This design was run with a modified .lib file in place of the original IHP SG13G2 PDK's. Gate delays, capacitances and power were changed (see the excerpt below), so these are not the results of the original IHP SG13G2. The PDK's .lef, .gds and wire RC files are unchanged.

$ cat src/rtl/alu_pkg.sv
// Shared definitions for the execute-stage ALU: ALUCon codes, mul/div FSM
// state encoding and the default datapath width.
package alu_pkg;

  localparam int ALU_WIDTH = 32;

  localparam logic [3:0] ALU_ADD = 4'b0000;
  localparam logic [3:0] ALU_AND = 4'b0001;
  localparam logic [3:0] ALU_DIV = 4'b0010;
  localparam logic [3:0] ALU_MUL = 4'b0011;
  localparam logic [3:0] ALU_NOR = 4'b0100;
  localparam logic [3:0] ALU_OR  = 4'b0101;
  localparam logic [3:0] ALU_SLT = 4'b0110;
  localparam logic [3:0] ALU_SUB = 4'b0111;
  localparam logic [3:0] ALU_STA = 4'b1000;

  typedef enum logic [1:0] {
    ST_IDLE  = 2'd0,
    ST_RUN   = 2'd1,
    ST_FIXUP = 2'd2
  } md_state_e;

  function automatic logic is_muldiv(input logic [3:0] op);
    return (op == ALU_MUL) || (op == ALU_DIV);
  endfunction

endpackage

$ cat src/rtl/alu_muldiv_iter.sv
// Iterative signed multiply / restoring divide engine, one bit per cycle on
// magnitudes, with sign fixup applied in the final state.
//
// state    | meaning
// ST_IDLE  | waiting for start_i
// ST_RUN   | one shift-add / shift-subtract step per cycle, count_q down to 1
// ST_FIXUP | apply signs, write hi/lo, done_o high this cycle
module alu_muldiv_iter
  import alu_pkg::*;
#(
  parameter int WIDTH = ALU_WIDTH
) (
  input  logic             clk,
  input  logic             rst_n,
  input  logic             start_i,
  input  logic             op_div_i,
  input  logic [WIDTH-1:0] a_i,
  input  logic [WIDTH-1:0] b_i,
  input  logic             flush_i,
  output logic             busy_o,
  output logic             done_o,
  output logic [WIDTH-1:0] fin_lo_o,
  output logic             dbz_o,
  output logic [WIDTH-1:0] hi_o,
  output logic [WIDTH-1:0] lo_o
);

  localparam int CW = $clog2(WIDTH + 1);

  md_state_e        state_q;
  logic [CW-1:0]    count_q;
  logic [WIDTH-1:0] acc_hi_q;
  logic [WIDTH-1:0] acc_lo_q;
  logic [WIDTH-1:0] opnd_q;
  logic             op_div_q;
  logic             neg_res_q;
  logic             neg_rem_q;
  logic             dbz_q;
  logic [WIDTH-1:0] hi_q;
  logic [WIDTH-1:0] lo_q;

  logic [WIDTH-1:0]   a_abs;
  logic [WIDTH-1:0]   b_abs;
  logic [WIDTH:0]     mul_sum;
  logic [WIDTH:0]     div_trial;
  logic [WIDTH+1:0]   div_diff;
  logic [WIDTH-1:0]   step_hi_d;
  logic [WIDTH-1:0]   step_lo_d;
  logic [2*WIDTH-1:0] prod;
  logic [WIDTH-1:0]   fin_hi_d;
  logic [WIDTH-1:0]   fin_lo_d;

  assign a_abs = a_i[WIDTH-1] ? -a_i : a_i;
  assign b_abs = b_i[WIDTH-1] ? -b_i : b_i;

  always_comb begin
    mul_sum   = {1'b0, acc_hi_q} + (acc_lo_q[0] ? {1'b0, opnd_q} : '0);
    div_trial = {acc_hi_q, acc_lo_q[WIDTH-1]};
    div_diff  = {1'b0, div_trial} - {2'b00, opnd_q};
    step_hi_d = mul_sum[WIDTH:1];
    step_lo_d = {mul_sum[0], acc_lo_q[WIDTH-1:1]};
    if (op_div_q) begin
      // Restoring step: keep the trial remainder only when it went non-negative.
      if (div_diff[WIDTH+1]) begin
        step_hi_d = div_trial[WIDTH-1:0];
        step_lo_d = {acc_lo_q[WIDTH-2:0], 1'b0};
      end else begin
        step_hi_d = div_diff[WIDTH-1:0];
        step_lo_d = {acc_lo_q[WIDTH-2:0], 1'b1};
      end
    end
  end

  always_comb begin
    prod     = {acc_hi_q, acc_lo_q};
    fin_hi_d = '0;
    fin_lo_d = '0;
    if (op_div_q) begin
      fin_hi_d = neg_rem_q ? -acc_hi_q : acc_hi_q;
      if (dbz_q) fin_lo_d = '1;
      else       fin_lo_d = neg_res_q ? -acc_lo_q : acc_lo_q;
    end else begin
      {fin_hi_d, fin_lo_d} = neg_res_q ? -prod : prod;
    end
  end

  always_ff @(posedge clk) begin
    if (!rst_n) begin
      state_q   <= ST_IDLE;
      count_q   <= '0;
      acc_hi_q  <= '0;
      acc_lo_q  <= '0;
      opnd_q    <= '0;
      op_div_q  <= 1'b0;
      neg_res_q <= 1'b0;
      neg_rem_q <= 1'b0;
      dbz_q     <= 1'b0;
      hi_q      <= '0;
      lo_q      <= '0;
    end else begin
      case (state_q)
        ST_IDLE: begin
          if (start_i) begin
            state_q   <= ST_RUN;
            count_q   <= CW'(WIDTH);
            op_div_q  <= op_div_i;
            opnd_q    <= op_div_i ? b_abs : a_abs;
            acc_lo_q  <= op_div_i ? a_abs : b_abs;
            acc_hi_q  <= '0;
            neg_res_q <= a_i[WIDTH-1] ^ b_i[WIDTH-1];
            neg_rem_q <= a_i[WIDTH-1];
            dbz_q     <= op_div_i && (b_i == '0);
          end
        end
        ST_RUN: begin
          if (flush_i) begin
            state_q <= ST_IDLE;
          end else begin
            acc_hi_q <= step_hi_d;
            acc_lo_q <= step_lo_d;
            count_q  <= count_q - 1'b1;
            if (count_q == CW'(1)) state_q <= ST_FIXUP;
          end
        end
        ST_FIXUP: begin
          state_q <= ST_IDLE;
          if (!flush_i) begin
            hi_q <= fin_hi_d;
            lo_q <= fin_lo_d;
          end
        end
        default: state_q <= ST_IDLE;
      endcase
    end
  end

  assign busy_o   = (state_q != ST_IDLE);
  assign done_o   = (state_q == ST_FIXUP) && !flush_i;
  assign fin_lo_o = fin_lo_d;
  assign dbz_o    = dbz_q;
  assign hi_o     = hi_q;
  assign lo_o     = lo_q;

endmodule

$ cat src/rtl/alu_exec.sv
// Execute-stage ALU: single-cycle ops with registered outputs, plus the
// ready/busy handshake and flush around the iterative mul/div engine.
module alu_exec
  import alu_pkg::*;
#(
  parameter int WIDTH = ALU_WIDTH
) (
  input  logic             clk,
  input  logic             rst_n,
  input  logic             in_valid,
  output logic             in_ready,
  input  logic [3:0]       alucon,
  input  logic [WIDTH-1:0] a,
  input  logic [WIDTH-1:0] b,
  input  logic             flush,
  output logic             busy,
  output logic             out_valid,
  output logic [WIDTH-1:0] result,
  output logic             zero,
  output logic             overflow,
  output logic             div_by_zero,
  output logic [WIDTH-1:0] hi,
  output logic [WIDTH-1:0] lo
);

  logic             accept;
  logic             md_start;
  logic             md_busy;
  logic             md_done;
  logic             md_dbz;
  logic [WIDTH-1:0] md_fin_lo;

  logic [WIDTH-1:0] sum;
  logic [WIDTH-1:0] diff;
  logic [WIDTH-1:0] sc_res_d;
  logic             sc_ovf_d;

  logic             out_valid_q;
  logic [WIDTH-1:0] result_q;
  logic             zero_q;
  logic             overflow_q;
  logic             dbz_q;

  // Flush wins over a same-cycle accept, so a flushed op never issues.
  assign accept   = in_valid && in_ready && !flush;
  assign md_start = accept && is_muldiv(alucon);
  assign in_ready = !md_busy;
  assign busy     = md_busy;

  assign sum  = a + b;
  assign diff = a - b;

  always_comb begin
    sc_res_d = '0;
    sc_ovf_d = 1'b0;
    case (alucon)
      ALU_ADD, ALU_STA: begin
        sc_res_d = sum;
        sc_ovf_d = (a[WIDTH-1] == b[WIDTH-1]) && (sum[WIDTH-1] != a[WIDTH-1]);
      end
      ALU_SUB: begin
        sc_res_d = diff;
        sc_ovf_d = (a[WIDTH-1] != b[WIDTH-1]) && (diff[WIDTH-1] != a[WIDTH-1]);
      end
      ALU_AND: sc_res_d = a & b;
      ALU_OR:  sc_res_d = a | b;
      ALU_NOR: sc_res_d = ~(a | b);
      ALU_SLT: sc_res_d = {{(WIDTH-1){1'b0}}, $signed(a) < $signed(b)};
      default: sc_res_d = '0;
    endcase
  end

  alu_muldiv_iter #(.WIDTH(WIDTH)) u_muldiv (
    .clk      (clk),
    .rst_n    (rst_n),
    .start_i  (md_start),
    .op_div_i (alucon == ALU_DIV),
    .a_i      (a),
    .b_i      (b),
    .flush_i  (flush),
    .busy_o   (md_busy),
    .done_o   (md_done),
    .fin_lo_o (md_fin_lo),
    .dbz_o    (md_dbz),
    .hi_o     (hi),
    .lo_o     (lo)
  );

  // md_done and a single-cycle accept are exclusive: accept needs !busy.
  always_ff @(posedge clk) begin
    if (!rst_n) begin
      out_valid_q <= 1'b0;
      result_q    <= '0;
      zero_q      <= 1'b0;
      overflow_q  <= 1'b0;
      dbz_q       <= 1'b0;
    end else begin
      out_valid_q <= 1'b0;
      if (md_done) begin
        out_valid_q <= 1'b1;
        result_q    <= md_fin_lo;
        zero_q      <= (md_fin_lo == '0);
        overflow_q  <= 1'b0;
        dbz_q       <= md_dbz;
      end else if (accept && !is_muldiv(alucon)) begin
        out_valid_q <= 1'b1;
        result_q    <= sc_res_d;
        zero_q      <= (sc_res_d == '0);
        overflow_q  <= sc_ovf_d;
        dbz_q       <= 1'b0;
      end
    end
  end

  assign out_valid   = out_valid_q;
  assign result      = result_q;
  assign zero        = zero_q;
  assign overflow    = overflow_q;
  assign div_by_zero = dbz_q;

endmodule

$ cat config.mk
export PLATFORM = ihp-sg13g2
export DESIGN_NAME = alu_exec
export DESIGN_NICKNAME = d
export VERILOG_FILES = /design/src/rtl/alu_pkg.sv /design/src/rtl/alu_muldiv_iter.sv /design/src/rtl/alu_exec.sv
export SDC_FILE = /design/constraint.sdc
export NUM_CORES = 1
export LEC_CHECK = 0
export ABC_AREA = 1
export BUFFER_PORTS_ARGS = -buffer_cell sg13g2_buf_1
export CORE_MARGIN = 25
export CORE_UTILIZATION = 69
export DETAILED_ROUTE_END_ITERATION = 10
export LIB_FILES = /design/modified/sg13g2_stdcell_typ_1p20V_25C.lib
export PLACE_DENSITY_LB_ADDON = 0.2
export SLEW_MARGIN = 20
export SYNTH_ARGS = -nofsm -noshare
export SYNTH_HDL_FRONTEND = slang
export SYNTH_SLANG_ARGS = --single-unit
$ cat constraint.sdc
create_clock -name clk -period 6.4 [get_ports clk]
set_clock_uncertainty 0.1 [all_clocks]
set_input_delay 0.32 -clock clk [delete_from_list [all_inputs] [get_ports clk]]
set_output_delay 0.32 -clock clk [all_outputs]
set_load 0.01 [all_outputs]
$ cat ihp-sg13g2_excerpts/config.mk
# From ihp-sg13g2/config.mk (excerpt)
# The design's config.mk overrides what is set with ?=.
export DONT_USE_CELLS += \
sg13g2_lgcp_1 \
sg13g2_sighold \
sg13g2_slgcp_1 \
sg13g2_dfrbp_2
export IO_PLACER_V ?= Metal2
export IO_PLACER_H ?= Metal3
export CORE_MARGIN ?= 17.5
export PLACE_DENSITY ?= 0.65
export MIN_ROUTING_LAYER    ?= Metal2
export MAX_ROUTING_LAYER    ?= Metal5
$ cat ihp-sg13g2_excerpts/tech.lef
# From ihp-sg13g2/lef/sg13g2_tech.lef (excerpt)
LAYER Metal1
  TYPE ROUTING ;
  DIRECTION HORIZONTAL ;
  PITCH 0.42 ;
  WIDTH 0.16 ;
END Metal1
LAYER Metal2
  TYPE ROUTING ;
  DIRECTION VERTICAL ;
  PITCH 0.48 ;
  WIDTH 0.20 ;
END Metal2
LAYER Metal3
  TYPE ROUTING ;
  DIRECTION HORIZONTAL ;
  PITCH 0.42 ;
  WIDTH 0.20 ;
END Metal3
LAYER Metal4
  TYPE ROUTING ;
  DIRECTION VERTICAL ;
  PITCH 0.48 ;
  WIDTH 0.20 ;
END Metal4
LAYER Metal5
  TYPE ROUTING ;
  DIRECTION HORIZONTAL ;
  PITCH 0.42 ;
  WIDTH 0.20 ;
END Metal5
# From ihp-sg13g2/lef/sg13g2_stdcell.lef (excerpt)
SITE CoreSite
  CLASS CORE ;
  SIZE 0.48 BY 3.78 ;
END CoreSite
$ cat ihp-sg13g2_excerpts/setRC.tcl
# From ihp-sg13g2/setRC.tcl (excerpt)
# Resistance in kohm and capacitance in pF, per um of wire. Final timing uses extracted values instead.
set_layer_rc -layer Metal2 -resistance 2.53519E-03 -capacitance 1.69121E-04
set_layer_rc -layer Metal3 -resistance 1.54329E-03 -capacitance 1.82832E-04
set_layer_rc -layer Metal4 -resistance 6.31424E-04 -capacitance 1.66454E-04
set_layer_rc -layer Metal5 -resistance 6.84051E-04 -capacitance 8.57431E-05
set_wire_rc -signal -resistance 2.07259E-03 -capacitance 1.73072E-04
set_wire_rc -clock -resistance 2.48603E-03 -capacitance 1.44812E-04
$ cat ihp-sg13g2_excerpts/modified/cells.lib
/* modified .lib: these are not the original PDK's values */
/* An excerpt, not the whole library; the values are the modified ones that the flow read. It holds,
   for a selection of cell families, the type with the most instances after synthesis (run 1). It
   also covers part of the worst setup path after layout (run 1). Delay tables are given for some
   arcs of that path, cut to the rows and columns near its slews and loads. Of an arc's conditions,
   only those that set its delay on the path are kept. Further tables are examples, with their first
   few index points only. Everything else is left out. */
/* /design/modified/sg13g2_stdcell_typ_1p20V_25C.lib (modified) */
library (sg13g2_stdcell_typ_1p20V_25C) {
  delay_model : table_lookup;
  capacitive_load_unit (1,pf);
  leakage_power_unit : "1pW";
  time_unit : "1ns";
  voltage_unit : "1V";
  nom_voltage : 1.2;
  power_lut_template (POWER_7x7ds1) {
    variable_1 : input_transition_time;
    variable_2 : total_output_net_capacitance;
  }
  lu_table_template (TIMING_DELAY_7x7ds1) {
    variable_1 : input_net_transition;
    variable_2 : total_output_net_capacitance;
  }
  power_lut_template (passive_POWER_7x1ds1) {
    variable_1 : input_transition_time;
  }
  cell (sg13g2_a21o_1) {
    area : 12.7008;
    cell_leakage_power : 180.457;
    pin (X) {
      direction : "output";
      function : "((A1*A2)+B1)";
      timing () {
        related_pin : "A1";
        timing_sense : positive_unate;
        timing_type : combinational;
        cell_rise (TIMING_DELAY_7x7ds1) {
          index_1 ("0.0186, 0.0966, 0.174");
          index_2 ("0.001, 0.0234");
          values ( \
            "0.141345, 0.265055", \
            "0.204125, 0.328053", \
            "0.248617, 0.374511" \
          );
        }
      }
    }
    pin (A1) {
      direction : "input";
      capacitance : 0.0026904;
    }
    pin (A2) {
      direction : "input";
      capacitance : 0.00277927;
    }
    pin (B1) {
      direction : "input";
      capacitance : 0.00260531;
    }
  }
  cell (sg13g2_and2_1) {
    area : 9.072;
    cell_leakage_power : 261.459;
    pin (X) {
      direction : "output";
      function : "(A*B)";
      timing () {
        related_pin : "A";
        timing_sense : positive_unate;
        timing_type : combinational;
        cell_rise (TIMING_DELAY_7x7ds1) {
          index_1 ("0.0186, 0.0966");
          index_2 ("0.001, 0.0234, 0.039");
          values ( \
            "0.0696124, 0.141836, 0.187724", \
            "0.103412, 0.176657, 0.222466" \
          );
        }
      }
    }
    pin (A) {
      direction : "input";
      capacitance : 0.00325448;
    }
    pin (B) {
      direction : "input";
      capacitance : 0.00324623;
    }
  }
  cell (sg13g2_buf_1) {
    area : 7.2576;
    cell_leakage_power : 142.309;
    pin (X) {
      direction : "output";
      function : "A";
      timing () {
        related_pin : "A";
        timing_sense : positive_unate;
        timing_type : combinational;
        cell_rise (TIMING_DELAY_7x7ds1) {
          index_1 ("0.0186, 0.0966");
          index_2 ("0.001, 0.0234");
          values ( \
            "0.0506949, 0.117621", \
            "0.0846338, 0.152213" \
          );
        }
      }
    }
    pin (A) {
      direction : "input";
      capacitance : 0.00199178;
    }
  }
  cell (sg13g2_dfrbpq_1) {
    area : 48.9888;
    cell_leakage_power : 678.986;
    pin (Q) {
      direction : "output";
      function : "IQ";
      timing () {
        related_pin : "CLK";
        timing_sense : non_unate;
        timing_type : rising_edge;
        cell_fall (TIMING_DELAY_7x7ds1) {
          index_1 ("0.0186, 0.0966");
          index_2 ("0.039, 0.0648, 0.108");
          values ( \
            "0.331474, 0.409168, 0.539176", \
            "0.38298, 0.460633, 0.590436" \
          );
        }
      }
    }
    pin (CLK) {
      direction : "input";
      capacitance : 0.0025758;
      internal_power () {
        rise_power (passive_POWER_7x1ds1) {
          index_1 ("0.0186, 0.0966, 0.174");
          values ( \
            "0.00894791, 0.00863501, 0.00865639" \
          );
        }
      }
    }
    pin (D) {
      direction : "input";
      capacitance : 0.00132025;
    }
    pin (RESET_B) {
      direction : "input";
      capacitance : 0.00473059;
    }
    ff (IQ,IQN) {
      clear : "RESET_B'";
      clocked_on : "CLK";
      next_state : "D";
    }
  }
  cell (sg13g2_inv_1) {
    area : 5.4432;
    cell_leakage_power : 100.175;
    pin (Y) {
      direction : "output";
      function : "!(A)";
      timing () {
        related_pin : "A";
        timing_sense : negative_unate;
        timing_type : combinational;
        cell_rise (TIMING_DELAY_7x7ds1) {
          index_1 ("0.0186, 0.0966, 0.174, 0.3294");
          index_2 ("0.001, 0.0234");
          values ( \
            "0.0203591, 0.0840479", \
            "0.0394351, 0.126105", \
            "0.0489647, 0.15942", \
            "0.0608355, 0.210956" \
          );
        }
      }
      internal_power () {
        related_pin : "A";
        rise_power (POWER_7x7ds1) {
          index_1 ("0.0186, 0.0966");
          index_2 ("0.001, 0.0234, 0.039");
          values ( \
            "0.0012147, 0.00156202, 0.00155725", \
            "0.00121434, 0.00136868, 0.00143001" \
          );
        }
      }
    }
    pin (A) {
      direction : "input";
      capacitance : 0.00338359;
    }
  }
  cell (sg13g2_inv_2) {
    area : 7.2576;
    pin (Y) {
      direction : "output";
      function : "!(A)";
      timing () {
        related_pin : "A";
        timing_sense : negative_unate;
        timing_type : combinational;
        cell_rise (TIMING_DELAY_7x7ds1) {
          index_1 ("0.0186, 0.0966, 0.174, 0.3294");
          index_2 ("0.001, 0.0468, 0.078");
          values ( \
            "0.017703, 0.0834591, 0.126274", \
            "0.0333269, 0.125449, 0.16998", \
            "0.0409132, 0.158504, 0.208379", \
            "0.0499696, 0.209966, 0.2728" \
          );
        }
      }
    }
    pin (A) {
      direction : "input";
      capacitance : 0.00669636;
    }
  }
  cell (sg13g2_inv_4) {
    area : 10.8864;
    pin (Y) {
      direction : "output";
      function : "!(A)";
      timing () {
        related_pin : "A";
        timing_sense : negative_unate;
        timing_type : combinational;
        cell_rise (TIMING_DELAY_7x7ds1) {
          index_1 ("0.0186, 0.0966");
          index_2 ("0.001, 0.0936");
          values ( \
            "0.0165429, 0.0835655", \
            "0.0307553, 0.125556" \
          );
        }
      }
    }
    pin (A) {
      direction : "input";
      capacitance : 0.0132409;
    }
  }
  cell (sg13g2_nand2_1) {
    area : 7.2576;
    cell_leakage_power : 78.8082;
    pin (Y) {
      direction : "output";
      function : "!(A*B)";
      internal_power () {
        related_pin : "B";
        rise_power (POWER_7x7ds1) {
          index_1 ("0.0186, 0.0966");
          index_2 ("0.001, 0.0234");
          values ( \
            "0.00235932, 0.00253777", \
            "0.00217481, 0.00237313" \
          );
        }
      }
    }
    pin (A) {
      direction : "input";
      capacitance : 0.00274163;
    }
    pin (B) {
      direction : "input";
      capacitance : 0.00282921;
    }
  }
  cell (sg13g2_nand2_2) {
    area : 10.8864;
    pin (Y) {
      direction : "output";
      function : "!(A*B)";
      timing () {
        related_pin : "A";
        timing_sense : negative_unate;
        timing_type : combinational;
        cell_fall (TIMING_DELAY_7x7ds1) {
          index_1 ("0.0186, 0.0966, 0.174, 0.3294");
          index_2 ("0.001, 0.0468, 0.078");
          values ( \
            "0.033866, 0.156754, 0.237882", \
            "0.0593703, 0.20726, 0.289373", \
            "0.0737605, 0.251128, 0.338279", \
            "0.0931293, 0.320149, 0.422028" \
          );
        }
      }
    }
    pin (A) {
      direction : "input";
      capacitance : 0.00531204;
    }
    pin (B) {
      direction : "input";
      capacitance : 0.00542747;
    }
  }
  cell (sg13g2_nor2_1) {
    area : 7.2576;
    cell_leakage_power : 92.8743;
    pin (Y) {
      direction : "output";
      function : "!(A+B)";
      timing () {
        related_pin : "A";
        timing_sense : negative_unate;
        timing_type : combinational;
        cell_rise (TIMING_DELAY_7x7ds1) {
          index_1 ("0.0186, 0.0966, 0.174");
          index_2 ("0.001, 0.0234, 0.039");
          values ( \
            "0.0662777, 0.273209, 0.41506", \
            "0.103665, 0.322383, 0.464711", \
            "0.123979, 0.36529, 0.509433" \
          );
        }
      }
    }
    pin (A) {
      direction : "input";
      capacitance : 0.00361841;
    }
    pin (B) {
      direction : "input";
      capacitance : 0.00347368;
    }
  }
  cell (sg13g2_o21ai_1) {
    area : 9.072;
    cell_leakage_power : 144.37;
    pin (Y) {
      direction : "output";
      function : "!((A1+A2)*B1)";
      timing () {
        related_pin : "A2";
        timing_sense : negative_unate;
        timing_type : combinational;
        cell_rise (TIMING_DELAY_7x7ds1) {
          index_1 ("0.0186, 0.0966");
          index_2 ("0.001, 0.0234, 0.039");
          values ( \
            "0.0853863, 0.315891, 0.472655", \
            "0.12833, 0.367908, 0.525185" \
          );
        }
      }
    }
    pin (A1) {
      direction : "input";
      capacitance : 0.00296696;
    }
    pin (A2) {
      direction : "input";
      capacitance : 0.00293973;
    }
    pin (B1) {
      direction : "input";
      capacitance : 0.00282447;
    }
  }
  cell (sg13g2_or4_1) {
    area : 14.5152;
    cell_leakage_power : 183.681;
    pin (X) {
      direction : "output";
      function : "(A+B+C+D)";
      timing () {
        related_pin : "A";
        timing_sense : positive_unate;
        timing_type : combinational;
        cell_rise (TIMING_DELAY_7x7ds1) {
          index_1 ("0.0186, 0.0966, 0.174");
          index_2 ("0.001, 0.0234");
          values ( \
            "0.0898415, 0.182464", \
            "0.147138, 0.239557", \
            "0.186731, 0.280792" \
          );
        }
      }
    }
    pin (A) {
      direction : "input";
      capacitance : 0.00232906;
    }
    pin (B) {
      direction : "input";
      capacitance : 0.00224744;
    }
    pin (C) {
      direction : "input";
      capacitance : 0.00221795;
    }
    pin (D) {
      direction : "input";
      capacitance : 0.00214406;
    }
  }
  cell (sg13g2_tiehi) {
    area : 7.2576;
    cell_leakage_power : 120.777;
    pin (L_HI) {
      direction : "output";
      function : "1";
    }
  }
  cell (sg13g2_xnor2_1) {
    area : 14.5152;
    cell_leakage_power : 188.924;
    pin (Y) {
      direction : "output";
      function : "!(A^B)";
      timing () {
        related_pin : "B";
        timing_sense : positive_unate;
        timing_type : combinational;
        when : "A";
        cell_fall (TIMING_DELAY_7x7ds1) {
          index_1 ("0.0186, 0.0966, 0.174");
          index_2 ("0.001, 0.0234, 0.039");
          values ( \
            "0.112946, 0.256208, 0.356095", \
            "0.163214, 0.310265, 0.410497", \
            "0.195854, 0.344722, 0.444919" \
          );
        }
      }
    }
    pin (A) {
      direction : "input";
      capacitance : 0.00640884;
    }
    pin (B) {
      direction : "input";
      capacitance : 0.00580067;
    }
  }
}
(results with the modified .lib)
After elaboration in Yosys (flattened, before gate mapping)
Cells that the tools add are included.
{ "op_classes": {"order_cmp": 1, "n_bitwise": 6, "mux": 38, "n_addsub": 10, "n_reduce_logical": 26, "eq_ne": 18} }
{ "op_table": {"columns": ["operator", "n"], "rows": [
  ["$mux 32", 19],
  ["$pmux 32 s6", 1],
  ["$neg 32->32", 4],
  ["$pmux 32 s2", 2],
  ["$logic_not 32->1", 3],
  ["$mux 64", 1],
  ["$neg 64->64", 1],
  ["$sub 33x32->34", 1],
  ["$add 32x33->33", 1],
  ["$add 32x32->32", 1],
  ["$and 32x32->32", 1],
  ["$lt 32x32->1", 1],
  ["$not 32->32", 1],
  ["$or 32x32->32", 1],
  ["$sub 32x32->32", 1],
  ["$eq 4x3->1 const B", 4],
  ["$mux 6", 2],
  ["$pmux 6 s2", 1],
  ["$eq 4x2->1 const B", 2],
  ["$logic_and 1x1->1", 8],
  ["$mux 1", 7],
  ["$eq 6x1->1 const B", 1],
  ["$mux 2", 3],
  ["$reduce_and 2->1", 3],
  ["20 further kinds", 29]
]} }
{ "word_totals": {"word_cells": 115, "input_bits": 72, "reg_bits": 208, "out_inout_bits": 102} }

Depth between registers and ports, before layout
Gate-level depths: netlist (run 1).
{ "depth": {"depth_word": 7, "depth_mapped": 66, "depth_no_buf": 65} }

Modules after synthesis
Synthesis (run 1) repeated with hierarchy kept, for this count alone.
{ "unflattened": {"cells_unflattened": 3826, "hier_area_um2": 41243.1} }
{ "by_module_without_submodules": {"columns": ["module", "area_each_um2", "seq_area_each_um2", "cells_each", "instances"], "rows": [
  ["alu_muldiv_iter", 30951.8, 8426.1, 2750, 1],
  ["alu_exec", 10291.3, 1763.6, 1076, 1]
]} }

Least setup slack after synthesis (run 1)
OpenSTA, ideal clock, no wires.
{ "synth_path": {"path_type": "register to register", "start": "register u_muldiv.acc_lo_q[0]", "end": "register u_muldiv.hi_q[15], in the netlist u_muldiv.hi_o[15]", "synth_period_minus_slack_ns": 4.399, "path_slack_ns": 2.001, "n_path_buf": 2, "arrival_ns": 4.135, "path_stages_with_launch": 62, "t_required_ns": 6.136, "setup_time_ns": 0.164, "cell_sequence": "dfrbpq_1 buf_16 inv_16 nand3_1 inv_2 nand3_1 inv_2 nand2_2 inv_2 nand2_2 inv_4 nand2_2 inv_2 nand2_2 inv_2 nand2_2 inv_2 nand2_2 [26 not listed] inv_2 nand2_2 inv_4 nand3_1 inv_2 nand2_2 inv_4 nand3_1 nand2_2 buf_8 nand2_2 inv_4 nand2_2 inv_4 o21ai_1 xnor2_1 o21ai_1 inv_1"} }
{ "synth_between": {"elab_chain_len": 3} }
{ "synth_rtl": {"columns": ["element", "line_no", "source"], "rows": [
  ["from (decl)", "alu_muldiv_iter.sv:33", "logic [WIDTH-1:0] acc_lo_q;"],
  ["from (signal assigned)", "alu_muldiv_iter.sv:108", "acc_lo_q <= op_div_i ? a_abs : b_abs;"],
  ["from (signal assigned)", "alu_muldiv_iter.sv:120", "acc_lo_q <= step_lo_d;"],
  ["$neg 64->64", "alu_muldiv_iter.sv:83", "{fin_hi_d, fin_lo_d} = neg_res_q ? -prod : prod;"],
  ["$mux 64", "alu_muldiv_iter.sv:83", null],
  ["$mux 32", "alu_muldiv_iter.sv:78", "if (op_div_q) begin"],
  ["to (signal assigned)", "alu_muldiv_iter.sv:128", "hi_q <= fin_hi_d;"],
  ["to (decl)", "alu_muldiv_iter.sv:39", "logic [WIDTH-1:0] hi_q;"]
]} }
No other way between the ends.
A chain may end at the register's enable or synchronous reset.

Worst setup path in the final report (run 1)
{ "layout_path": {"start": "register u_muldiv.acc_lo_q[0]", "end": "register u_muldiv.hi_q[30], in the netlist u_muldiv.hi_o[30]"} }
Same word-level chain as after synthesis.

The excerpt's cells in the synthesized netlist (run 1)
{ "synth_cell_usage": {"columns": ["lib_cell", "n", "area_um2"], "rows": [
  ["nand2_1", 1223, 8876.0],
  ["inv_1", 692, 3766.7],
  ["o21ai_1", 381, 3456.4],
  ["dfrbpq_1", 208, 10189.7],
  ["buf_1", 169, 1226.5],
  ["xnor2_1", 93, 1349.9],
  ["nand2_2", 90, 979.8],
  ["a21o_1", 89, 1130.4],
  ["nor2_1", 72, 522.5],
  ["inv_2", 56, 406.4],
  ["inv_4", 18, 196.0],
  ["and2_1", 3, 27.2],
  ["or4_1", 2, 29.0],
  ["tiehi", 1, 7.3],
  ["other types (19)", 796, 9761.4],
  ["all cells", 3893, 41925.3]
]} }

Slew, load and delay along the final worst setup path (run 1)
Extracted parasitics: loads include the wires, and delays are computed at the effective capacitance, not at the whole load.
{ "layout_path_start": {"path_type": "register to register", "launch_clk_at_ns": 0.3112} }
{ "layout_arcs": {"columns": ["lib_cell", "arc", "edges", "input_wire_delay_ns", "in_slew_ns", "output_load_pF", "arc_delay_ns", "out_arrival_ns"], "rows": [
  ["dfrbpq_1", "CLK to Q", "rise to fall", 0.0000, 0.0304, 0.0927, 0.5001, 0.8113],
  ["inv_16", "A to Y", "fall to rise", 0.0012, 0.3899, 0.0353, 0.0661, 0.8786],
  ["nand3_1", "A to Y", "rise to fall", 0.0001, 0.0641, 0.0150, 0.1811, 1.0598],
  ["inv_2", "A to Y", "fall to rise", 0.0001, 0.1786, 0.0078, 0.0587, 1.1186],
  ["nand3_1", "A to Y", "rise to fall", 0.0001, 0.0475, 0.0125, 0.1528, 1.2715],
  ["inv_2", "A to Y", "fall to rise", 0.0002, 0.1531, 0.0102, 0.0610, 1.3326],
  ["nand2_2", "A to Y", "rise to fall", 0.0001, 0.0483, 0.0136, 0.0799, 1.4125],
  ["inv_2", "A to Y", "fall to rise", 0.0002, 0.0711, 0.0099, 0.0444, 1.4571],
  ["nand2_2", "A to Y", "rise to fall", 0.0000, 0.0353, 0.0177, 0.0860, 1.5431],
  ["inv_4", "A to Y", "fall to rise", 0.0002, 0.0808, 0.0097, 0.0362, 1.5796],
  ["nand2_2", "A to Y", "rise to fall", 0.0001, 0.0280, 0.0118, 0.0666, 1.6462],
  ["inv_2", "A to Y", "fall to rise", 0.0001, 0.0595, 0.0060, 0.0346, 1.6810],
  ["[36 not listed]", null, null, null, null, null, null, null],
  ["nand2_2", "A to Y", "rise to fall", 0.0000, 0.0472, 0.0177, 0.0914, 3.9989],
  ["inv_4", "A to Y", "fall to rise", 0.0002, 0.0809, 0.0113, 0.0378, 4.0369],
  ["nand3_1", "A to Y", "rise to fall", 0.0001, 0.0293, 0.0188, 0.1910, 4.2280],
  ["nand2_2", "A to Y", "fall to rise", 0.0005, 0.2123, 0.0549, 0.2308, 4.4592],
  ["nand2_2", "A to Y", "rise to fall", 0.0017, 0.1834, 0.0142, 0.1269, 4.5878],
  ["inv_2", "A to Y", "fall to rise", 0.0001, 0.0948, 0.0131, 0.0570, 4.6449],
  ["nand2_1", "A to Y", "rise to fall", 0.0001, 0.0451, 0.0218, 0.1598, 4.8048],
  ["inv_1", "A to Y", "fall to rise", 0.0005, 0.1646, 0.0069, 0.0759, 4.8813],
  ["nand3_1", "A to Y", "rise to fall", 0.0000, 0.0592, 0.0073, 0.1186, 4.9999],
  ["xnor2_1", "B to Y", "fall to fall", 0.0000, 0.1119, 0.0055, 0.1993, 5.1993],
  ["o21ai_1", "A2 to Y", "fall to rise", 0.0001, 0.0932, 0.0051, 0.1701, 5.3694],
  ["inv_1", "A to Y", "rise to fall", 0.0001, 0.1365, 0.0020, 0.0490, 5.4184]
]} }
{ "layout_capture": {"arrival_ns": 5.4184, "t_required_ns": 6.4482, "path_slack_ns": 1.0297} }

(results with the modified .lib)
==> flow_summary_export.csv, run 1 <==
group,metric,value,unit
sta,hold_viol_final,0,
sta,worst_pin_slew,0.703,ns
global_route,grt_pass1_wl,149000,µm
power_and_ir_drop,intPower,0.00242,W
cts,cts_hold_buffers,0,
power_and_ir_drop,pwr-share-clk,0.375,
finish,drive_gt1_frac,0.0485,
routing,num_vias,24500,
hold_path,min_from,"rst_n",
power_and_ir_drop,swShare,0.229,
hold_path,hold_depth,3,
finish,area_growth_syn_to_layout,2.15,%
finish,final_cells,4204,
setup_path,crit_top_cell,"nand2_2",
placement,place_inst,4171,
synth,synth_cell_types,33,
setup_path,worst_setup_path_start_kind,"flop",
cts,numCtsBuffers,31,
placement,hpwl,81000,µm
cts,cts-htree-levels,2,
synth,synth_top_flop_cell,"dfrbpq_1",
routing,wl_metal3,39600,µm
finish,antenna_cells,0,
sta,drv_fanout,0,
outcome,status,"complete, no violations",
routing,viasPerCell,5.82,
power_and_ir_drop,p_per_area,73.4,mW/mm²
finish,nNetsFinal,4276,
setup_path,worstSetupPathType,"flop to flop",
global_route,grt_usage,0.140,
sta,fmax,0.186,GHz
routing,wl_metal2,46400,µm
synth,synth_warnings,1,
sta,slew_violations,0,
setup_path,crit_fanout,8,
power_and_ir_drop,power_frac_comb,0.162,
floorplanning,num_rows,64,
power_and_ir_drop,power_frac_seq,0.463,
sta,max-slew-margin-rel,0.720,
floorplanning,die-area,0.0879,mm²
floorplanning,tap-cell-count,0,
floorplanning,initial_utilization,0.705,
setup_path,crit-reg2reg-launch,"u_muldiv.acc_lo_q[0]$_SDFFE_PN0P_",
global_route,grt_max_degree,9,
setup_path,critPathRequiredTime,6.45,ns
routing,drc,0,
setup_path,worst-path-buf-inv,28,
sta,final.setup.tns,0,ns
routing,wl,96500,µm
cts,cts.sinks,208,
floorplanning,die_x,297,µm
setup_path,ff2ff_setup_slack,1.03,ns
setup_path,crit_slowest_cell,"dfrbpq_1",
synth,synth_area,0.0419,mm²
hold_path,min_to,"u_muldiv.state_q[1]$_SDFFE_PN0P_",
finish,fill_cells,3349,
synth,postSynthAreaPerCell,10.8,µm²
cts,clockBufferDepth,3,
placement,port-buffer-count,173,
sta,setup-violations-final,0,
synth,synth_cells,3893,
cts,path_clk_slew,0.03,ns
cts,post-cts-setup-buffers,0,
setup_path,path_delay_family,"simple AND/OR/NAND/NOR gates",
routing,ant_nets,0,
routing,dr.pass1.iters,5,
flow_run,cap_violations,0,
power_and_ir_drop,leakagePower,1980,nW
routing,post_drt_wl_per_cell,22.9,µm
synth,synth-seq-cells,208,
setup_path,r2r_end,"u_muldiv.hi_o[30]$_SDFFE_PN0P_",
sta,min_period,5.37,ns
setup_path,slowest_delay,0.50,ns
floorplanning,die_h,297,µm
sta,rsz0062_at_grt,"false",
setup_path,reg2reg_depth,59,
finish,most-common-layout-cells,"1223 x nand2_1, 692 x inv_1, 496 x nand3_1",
setup_path,worstPathArrival,5.42,ns
routing,drtIter0Drc,2209,
placement,place.gp.congestion,0.520,
power_and_ir_drop,ir_drop,3680,µV
hold_path,hp-class,"input port to flop",
setup_path,cp-end-kind,"flop",
global_route,overflow,0,
floorplanning,ios,174,
routing,route.metal4.wl,10400,µm
global_route,grt_pass1_vias,22800,
cts,cts_tree,"built",
floorplanning,coreArea,0.0595,mm²
sta,period_share,0.839,
power_and_ir_drop,switchingPower,0.000720,W
cts,insertion_delay,0.31,ns
cts,cts_resized,0,
global_route,antenna_found_initial,0,
finish,layout_commonest_cell,"nand2_1",
synth,ys_seq_area_frac,0.243,
cts,root_buffer,"buf_8",
-- final cells by class --
type	count	area (µm²)	share of cell area
clock buffers	33	1390	0.0324
flip-flops and latches	208	10200	0.238
tie cells	208	1510	0.0352
inverters	767	4400	0.103
repair buffers	364	2640	0.0617
multi-input cells	2624	22700	0.530
-- state kept, by name (all words and copies together), names as in the netlist, 2 cells and up --
name / count
u_muldiv.count_q: 6
u_muldiv.lo_o: 32
u_muldiv.opnd_q: 32
result: 32
u_muldiv.acc_lo_q: 32
u_muldiv.acc_hi_q: 32
u_muldiv.state_q: 2
u_muldiv.hi_o: 32
-- cells in the mapped netlist, types with 14 or more instances --
master	instances	area [µm²]
nand2_1	1223	8880
inv_1	692	3770
nand3_1	496	4500
o21ai_1	381	3460
dfrbpq_1	208	10200
buf_1	169	1230
xnor2_1	93	1350
nand2_2	90	980
a21o_1	89	1130
nand2b_1	79	717
nor2_1	72	523
buf_8	65	1530
inv_2	56	406
buf_16	34	1540
nand4_1	31	337
nand3b_1	22	279
inv_4	18	196
buf_4	17	247
nor4_1	14	152
-- layer usage --
layer | up-vias | share of wire | track usage
Metal5 | - | 0.00051 | 0
Metal4 | 6 | 0.11 | 0.0123
Metal3 | 1296 | 0.41 | 0.207
Metal2 | 10700 | 0.48 | 0.357
Metal1 | 12400 | - | -
-- stage by stage --
step	hold WS, ns	power (W)	cell area [µm²]	util	setup WS [ns]
final	0.245	0.00314	42800	0.720	1.03
after global routing	0.249	0.00325	42800	0.720	0.549
after CTS	0.228	0.00313	42800	0.720	1.14
after detailed placement	0.289	0.00196	41400	0.697	1.18
after global placement	0.283	0.00196	41400	0.697	1.32
after floorplan	0.292	0.00188	43400	-	2.00
-- power groups by stage --
stage	combinational, W	sequential, W	clock, W
finish	0.000510	0.00146	0.00118
CTS	0.000498	0.00146	0.00118
detailed placement	0.000496	0.00147	0
global placement	0.000489	0.00147	0
floorplan	0.000414	0.00147	0
global route	0.000567	0.00146	0.00122
-- how the worst max path moves through the flow --
stage	start	endpoint	slack, ns	cells after the start
global placement	u_muldiv.acc_lo_q[0]$_SDFFE_PN0P_	u_muldiv.hi_o[30]$_SDFFE_PN0P_	1.32	59
CTS	u_muldiv.acc_lo_q[0]$_SDFFE_PN0P_	u_muldiv.hi_o[29]$_SDFFE_PN0P_	1.14	61
global route	u_muldiv.acc_lo_q[0]$_SDFFE_PN0P_	u_muldiv.hi_o[29]$_SDFFE_PN0P_	0.55	61
floorplan	u_muldiv.acc_lo_q[0]$_SDFFE_PN0P_	u_muldiv.hi_o[15]$_SDFFE_PN0P_	2.00	61
finish	u_muldiv.acc_lo_q[0]$_SDFFE_PN0P_	u_muldiv.hi_o[30]$_SDFFE_PN0P_	1.03	59
detailed placement	u_muldiv.acc_lo_q[0]$_SDFFE_PN0P_	u_muldiv.hi_o[30]$_SDFFE_PN0P_	1.18	59
-- worst register-to-register path: cells and delay by family, from the launching register on --
family	cells	stage delay (ns)
AO/OA/AOI/OAI	1	0.17
XOR/XNOR	1	0.20
buffers and inverters	28	1.28
flip-flops	1	0.50
AND/OR/NAND/NOR	29	2.99
-- cell families after synthesis --
logic type | synth area share
and+or+nand+nor | 0.396
buffers and inverters | 0.216
AOI/OAI and AO/OA | 0.111
DFF | 0.243
xor gates and xnor gates | 0.0343
other | 0.000173
No activity file was read; power rests on OpenSTA's default activity.
==> inputs of run 2 (changes only) <==
Settings changed: CORE_UTILIZATION 69 to 64.
Clock period 6.4 ns to 5.2 ns, I/O delays scaled along.
(results with the modified .lib)
==> flow_summary_export.csv, run 2 (same netlist as run 1, synthesis figures left out) <==
group,metric,value,unit
routing,wl_metal2,48600,µm
power_and_ir_drop,ir_drop,3920,µV
cts,cts.sinks,208,
floorplanning,initial_utilization,0.648,
sta,fin_ws,0.245,ns
cts,numCtsBuffers,31,
power_and_ir_drop,power_frac_seq,0.460,
routing,drc,0,
cts,path_clk_slew,0.03,ns
placement,place_ws,0.120,ns
routing,viasPerCell,5.77,
setup_path,worst_setup_path_start_kind,"flop",
routing,wl_metal3,40600,µm
power_and_ir_drop,leakagePower,2560,nW
global_route,overflow,0,
setup_path,worstSetupPathType,"flop to flop",
finish,area_growth_syn_to_layout,3.51,%
sta,fmax,0.202,GHz
floorplanning,num_rows,67,
setup_path,critPathRequiredTime,5.26,ns
routing,dr.pass1.iters,5,
routing,drtIter0Drc,2036,
sta,worst_pin_slew,0.706,ns
finish,regArea,0.0102,mm²
routing,post_drt_wl_per_cell,23.2,µm
power_and_ir_drop,intPower,0.00300,W
power_and_ir_drop,power,0.00390,W
setup_path,slowest_delay,0.34,ns
power_and_ir_drop,p_per_area,89.9,mW/mm²
floorplanning,die_h,306,µm
placement,placed_area,0.0415,mm²
routing,wl,98900,µm
global_route,antenna_found_initial,0,
finish,antenna_cells,0,
finish,drive_gt1_frac,0.0529,
hold_path,hp-class,"input port to flop",
placement,place.gp.congestion,0.521,
floorplanning,die_x,306,µm
placement,port-buffer-count,173,
finish,multi_input_area,0.0227,mm²
global_route,grt_pass1_vias,22500,
power_and_ir_drop,power_frac_comb,0.169,
routing,route.metal4.wl,9610,µm
cts,clockBufferDepth,3,
power_and_ir_drop,swShare,0.229,
power_and_ir_drop,pwr-share-clk,0.371,
setup_path,cp-end-kind,"flop",
sta,setup-violations-final,0,
cts,cts_tree,"built",
routing,num_vias,24600,
floorplanning,ios,174,
sta,hold_viol_final,0,
sta,final.setup.tns,0,ns
floorplanning,coreArea,0.0647,mm²
finish,fill_cells,3774,
global_route,grt_pass1_wl,150000,µm
placement,hpwl,82300,µm
floorplanning,die-area,0.0936,mm²
setup_path,worstPathArrival,5.01,ns
global_route,grt_max_degree,9,
sta,max-slew-margin-rel,0.719,
setup_path,crit_fanout,3,
floorplanning,tap-cell-count,0,
routing,ant_nets,0,
sta,slew_violations,0,
sta,period_share,0.953,
cts,cts-htree-levels,2,
cts,root_buffer,"buf_8",
finish,final_design_area_no_fill,0.0434,mm²
power_and_ir_drop,switchingPower,0.000894,W
finish,most-common-layout-cells,"1214 x nand2_1, 692 x inv_1, 496 x nand3_1",
global_route,grt_usage,0.134,
sta,drv_fanout,0,
finish,layout_commonest_cell,"nand2_1",
flow_run,cap_violations,0,
sta,min_period,4.95,ns
setup_path,crit_slowest_cell,"dfrbpq_2",
setup_path,crit_top_cell,"buf_1",
cts,insertion_delay,0.31,ns
finish,nNetsFinal,4342,
outcome,status,"complete, no violations",
finish,final_util,0.671,
## run 2: timing repair
action,4_1_cts,5_1_grt
gates resized for setup,0,22
setup endpoints to repair,0,62
hold buffers,0,0
setup buffers,0,59
## run 2: final cells by class
cell class | count | share of cell area
Clock buffer | 33 | 0.0320
Multi-Input combinational cell | 2624 | 0.524
Timing Repair Buffer | 430 | 0.0731
Inverter | 767 | 0.101
Tie cell | 208 | 0.0348
Sequential cell | 208 | 0.235
## run 2: worst paths after layout
path | start | to | slack (ns) | depth (start not counted)
setup / recovery | u_muldiv.acc_lo_q[0]$_SDFFE_PN0P_ | zero$_SDFFE_PN0P_ | 0.25 | 49
hold / removal | rst_n | u_muldiv.acc_hi_q[30]$_SDFFE_PN0P_ | 0.13 | 3
setup reg to reg | u_muldiv.acc_lo_q[0]$_SDFFE_PN0P_ | zero$_SDFFE_PN0P_ | 0.25 | 49
hold reg to reg | u_muldiv.lo_o[9]$_SDFFE_PN0P_ | u_muldiv.lo_o[9]$_SDFFE_PN0P_ | 0.30 | 2
## run 2: per-layer routing
metal,part of all wire,vias up,GRT usage
Metal4,0.097,13,0.0106
Metal5,0.00061,-,0
Metal1,-,12600,-
Metal2,0.49,10900,0.345
Metal3,0.41,1121,0.198
## run 2: worst max-delay path: cells and delay by family (launching register included)
family                 cells  cell delay (ns)
XOR/XNOR                   1             0.19
buffers and inverters     29             1.79
flip-flops                 1             0.34
AND/OR/NAND/NOR           19             2.40
## run 2: power by group through the flow
stage	registers (W)	logic, W	clock network [W]
2_1_floorplan	0.00180	0.000509	0
3_3_place_gp	0.00181	0.000606	0
3_5_place_dp	0.00181	0.000612	0
4_1_cts	0.00179	0.000615	0.00145
5_1_grt	0.00179	0.000732	0.00151
6_report	0.00179	0.000659	0.00145
## run 2: per-stage QoR
step,instances,hold WS (ns)
4_1_cts,4211,0.112
2_1_floorplan,4100,0.292
3_5_place_dp,4178,0.288
3_3_place_gp,4178,0.285
6_report,4270,0.135
5_1_grt,4270,0.125
==> inputs of run 3 (changes only) <==
Settings changed: ABC_AREA 1 to not set.
(results with the modified .lib)
==> flow_summary_export.csv, run 3 <==
group,metric,value,unit
outcome,status,"complete, no violations",
routing,route.metal4.wl,11600,µm
global_route,antenna_found_initial,0,
cts,cts_tree,"built",
cts,numCtsBuffers,31,
cts,cts_hold_buffers,0,
power_and_ir_drop,power_frac_comb,0.190,
sta,rsz0062_at_grt,"true",
sta,hold_viol_final,0,
sta,worst_pin_slew,0.727,ns
cts,insertion_delay,0.32,ns
hold_path,hp-class,"input port to flop",
finish,layout_commonest_cell,"buf_1",
placement,place.gp.congestion,0.577,
global_route,grt_pass1_wl,167000,µm
cts,cts_resized,0,
sta,max-slew-margin-rel,0.710,
routing,viasPerCell,6.98,
setup_path,worst_setup_path_start_kind,"flop",
floorplanning,die_h,307,µm
sta,fin_ws,0.255,ns
cts,post-cts-setup-buffers,0,
placement,hpwl,89400,µm
global_route,grt_max_degree,9,
setup_path,cp-end-kind,"flop",
routing,wl_metal3,48100,µm
sta,period_share,0.951,
power_and_ir_drop,intPower,0.00305,W
power_and_ir_drop,pwr-share-clk,0.364,
floorplanning,die-area,0.0941,mm²
setup_path,worstSetupPathType,"flop to flop",
sta,fmax,0.202,GHz
sta,drv_fanout,0,
cts,path_clk_slew,0.03,ns
finish,final_util,0.686,
routing,wl_metal2,49600,µm
finish,drive_gt1_frac,0.0222,
power_and_ir_drop,power_frac_seq,0.446,
synth,synth_top_area_share,0.242,
power_and_ir_drop,switchingPower,0.000967,W
placement,port-buffer-count,173,
placement,place_ws,0.122,ns
power_and_ir_drop,leakagePower,2590,nW
cts,cts.sinks,208,
power_and_ir_drop,ir_drop,4510,µV
cts,root_buffer,"buf_8",
floorplanning,coreArea,0.0648,mm²
flow_run,cap_violations,0,
synth,synth_most_common_cell,"buf_1",
synth,postSynthAreaPerCell,12.1,µm²
synth,synth_cell_types,46,
cts,cts-htree-levels,2,
floorplanning,tap-cell-count,0,
routing,wl,110000,µm
floorplanning,num_rows,67,
finish,most-common-layout-cells,"525 x buf_1, 378 x nand2_1, 353 x nor2_1",
synth,synth_top_flop_cell,"dfrbpq_1",
routing,num_vias,26400,
cts,clockBufferDepth,3,
floorplanning,initial_utilization,0.651,
synth,synth_cells,3479,
power_and_ir_drop,power,0.00402,W
finish,area_growth_syn_to_layout,5.37,%
power_and_ir_drop,p_per_area,90.4,mW/mm²
finish,antenna_cells,0,
setup_path,crit_fanout,8,
sta,setup-violations-final,0,
synth,synth_largest_area_cell,"dfrbpq_1",
synth,ys_seq_area_frac,0.242,
routing,post_drt_wl_per_cell,29.0,µm
routing,dr.pass1.iters,5,
synth,synthTopCellsByArea,"dfrbpq_1 24%, a21oi_1 7.5%, xnor2_1 6.9%, buf_1 6.9%, nand2_1 6.5%",
routing,drtIter0Drc,2725,
setup_path,ff2ff_setup_slack,0.25,ns
global_route,grt_pass1_vias,24200,
synth,synth_area,0.0422,mm²
synth,synth-seq-cells,208,
sta,slew_violations,0,
floorplanning,die_x,307,µm
global_route,overflow,0,
finish,nNetsFinal,3858,
routing,drc,0,
synth,synth_common_cells,"400 x buf_1, 378 x nand2_1, 353 x nor2_1, 350 x a21oi_1, 299 x o21ai_1",
synth,synth_warnings,1,
sta,min_period,4.95,ns
sta,whs,0.177,ns
global_route,grt_usage,0.148,
setup_path,critPathRequiredTime,5.15,ns
floorplanning,ios,174,
setup_path,worstPathArrival,4.89,ns
routing,ant_nets,0,
power_and_ir_drop,swShare,0.241,
run 3: cell types whose count changed in the layout (fill, tap and decap cells not counted), sizes merged, moves of 82 or more:
cell,delta
a21oi,+350
and2,+87
xnor2,+108
buf,+103
nand2,-933
inv,-655
a22oi,+88
nor3,+122
a221oi,+125
nor2,+282
xor2,+85
nand3,-362
o21ai,-82
run 3: path summary, 6_finish.rpt:
kind / from / to / cells past startpoint
max: u_muldiv.acc_lo_q[0]$_SDFFE_PN0P_ / u_muldiv.acc_hi_q[31]$_SDFFE_PN0P_ / 17
min: rst_n / result[15]$_SDFFE_PN0P_ / 2
max reg2reg: u_muldiv.acc_lo_q[0]$_SDFFE_PN0P_ / u_muldiv.acc_hi_q[31]$_SDFFE_PN0P_ / 17
min reg2reg: u_muldiv.hi_o[6]$_SDFFE_PN0P_ / u_muldiv.hi_o[6]$_SDFFE_PN0P_ / 2
run 3: layout make-up:
class,count,area [µm²]
Tie cell,208,1510
Fill cell,3379,20300
Multi-Input combinational cell,2692,26900
Inverter,112,624
Timing Repair Buffer,533,3890
Clock buffer,33,1390
Sequential cell,208,10200
run 3: critical path: stages (launching register included):
cell	delay [ns]
dfrbpq_1	0.35
buf_1	0.23
a21oi_1	0.15
nor4_2	0.38
a21oi_1	0.28
o21ai_1	0.22
a21o_1	0.26
a22oi_1	0.23
o21ai_1	0.31
nand4_1	0.32
a221oi_1	0.44
nor3_1	0.28
o21ai_1	0.20
buf_2	0.14
o21ai_1	0.09
nand4_1	0.14
a221oi_1	0.22
a221oi_1	0.35
run 3: metal layers:
layer | GRT usage | share of wire | vias up
Metal1 | - | - | 12400
Metal2 | 0.365 | 0.45 | 12100
Metal3 | 0.228 | 0.44 | 1849
Metal4 | 0.0128 | 0.11 | 50
Metal5 | 0 | 0.0032 | -
run 3: cells by family after synthesis:
logic type,after synthesis,share of synthesized area
AOI/OAI and AO/OA,926,0.225
xor gates and xnor gates,292,0.100
buffers and inverters,578,0.122
DFF,208,0.242
muxes,37,0.0159
other,1,0.000172
and+or+nand+nor,1437,0.296
run 3: per-stage QoR:
stage               instance area (µm²)  cells  TNS (ns)
finish                            44500   3786         0
global route                      44500   3786   -0.0928
CTS                               44400   3778         0
detailed placement                43000   3745         0
global placement                  43000   3745         0
floorplan                         43700   3686         0
run 3: power groups by stage:
| stage | Sequential [W] | Clock [W] | Combinational [W] |
|---|---|---|---|
| 3_3_place_gp | 0.00181 | 0 | 0.000710 |
| 3_5_place_dp | 0.00181 | 0 | 0.000732 |
| 6_report | 0.00179 | 0.00146 | 0.000763 |
| 2_1_floorplan | 0.00180 | 0 | 0.000624 |
| 5_1_grt | 0.00179 | 0.00152 | 0.000825 |
| 4_1_cts | 0.00179 | 0.00146 | 0.000736 |
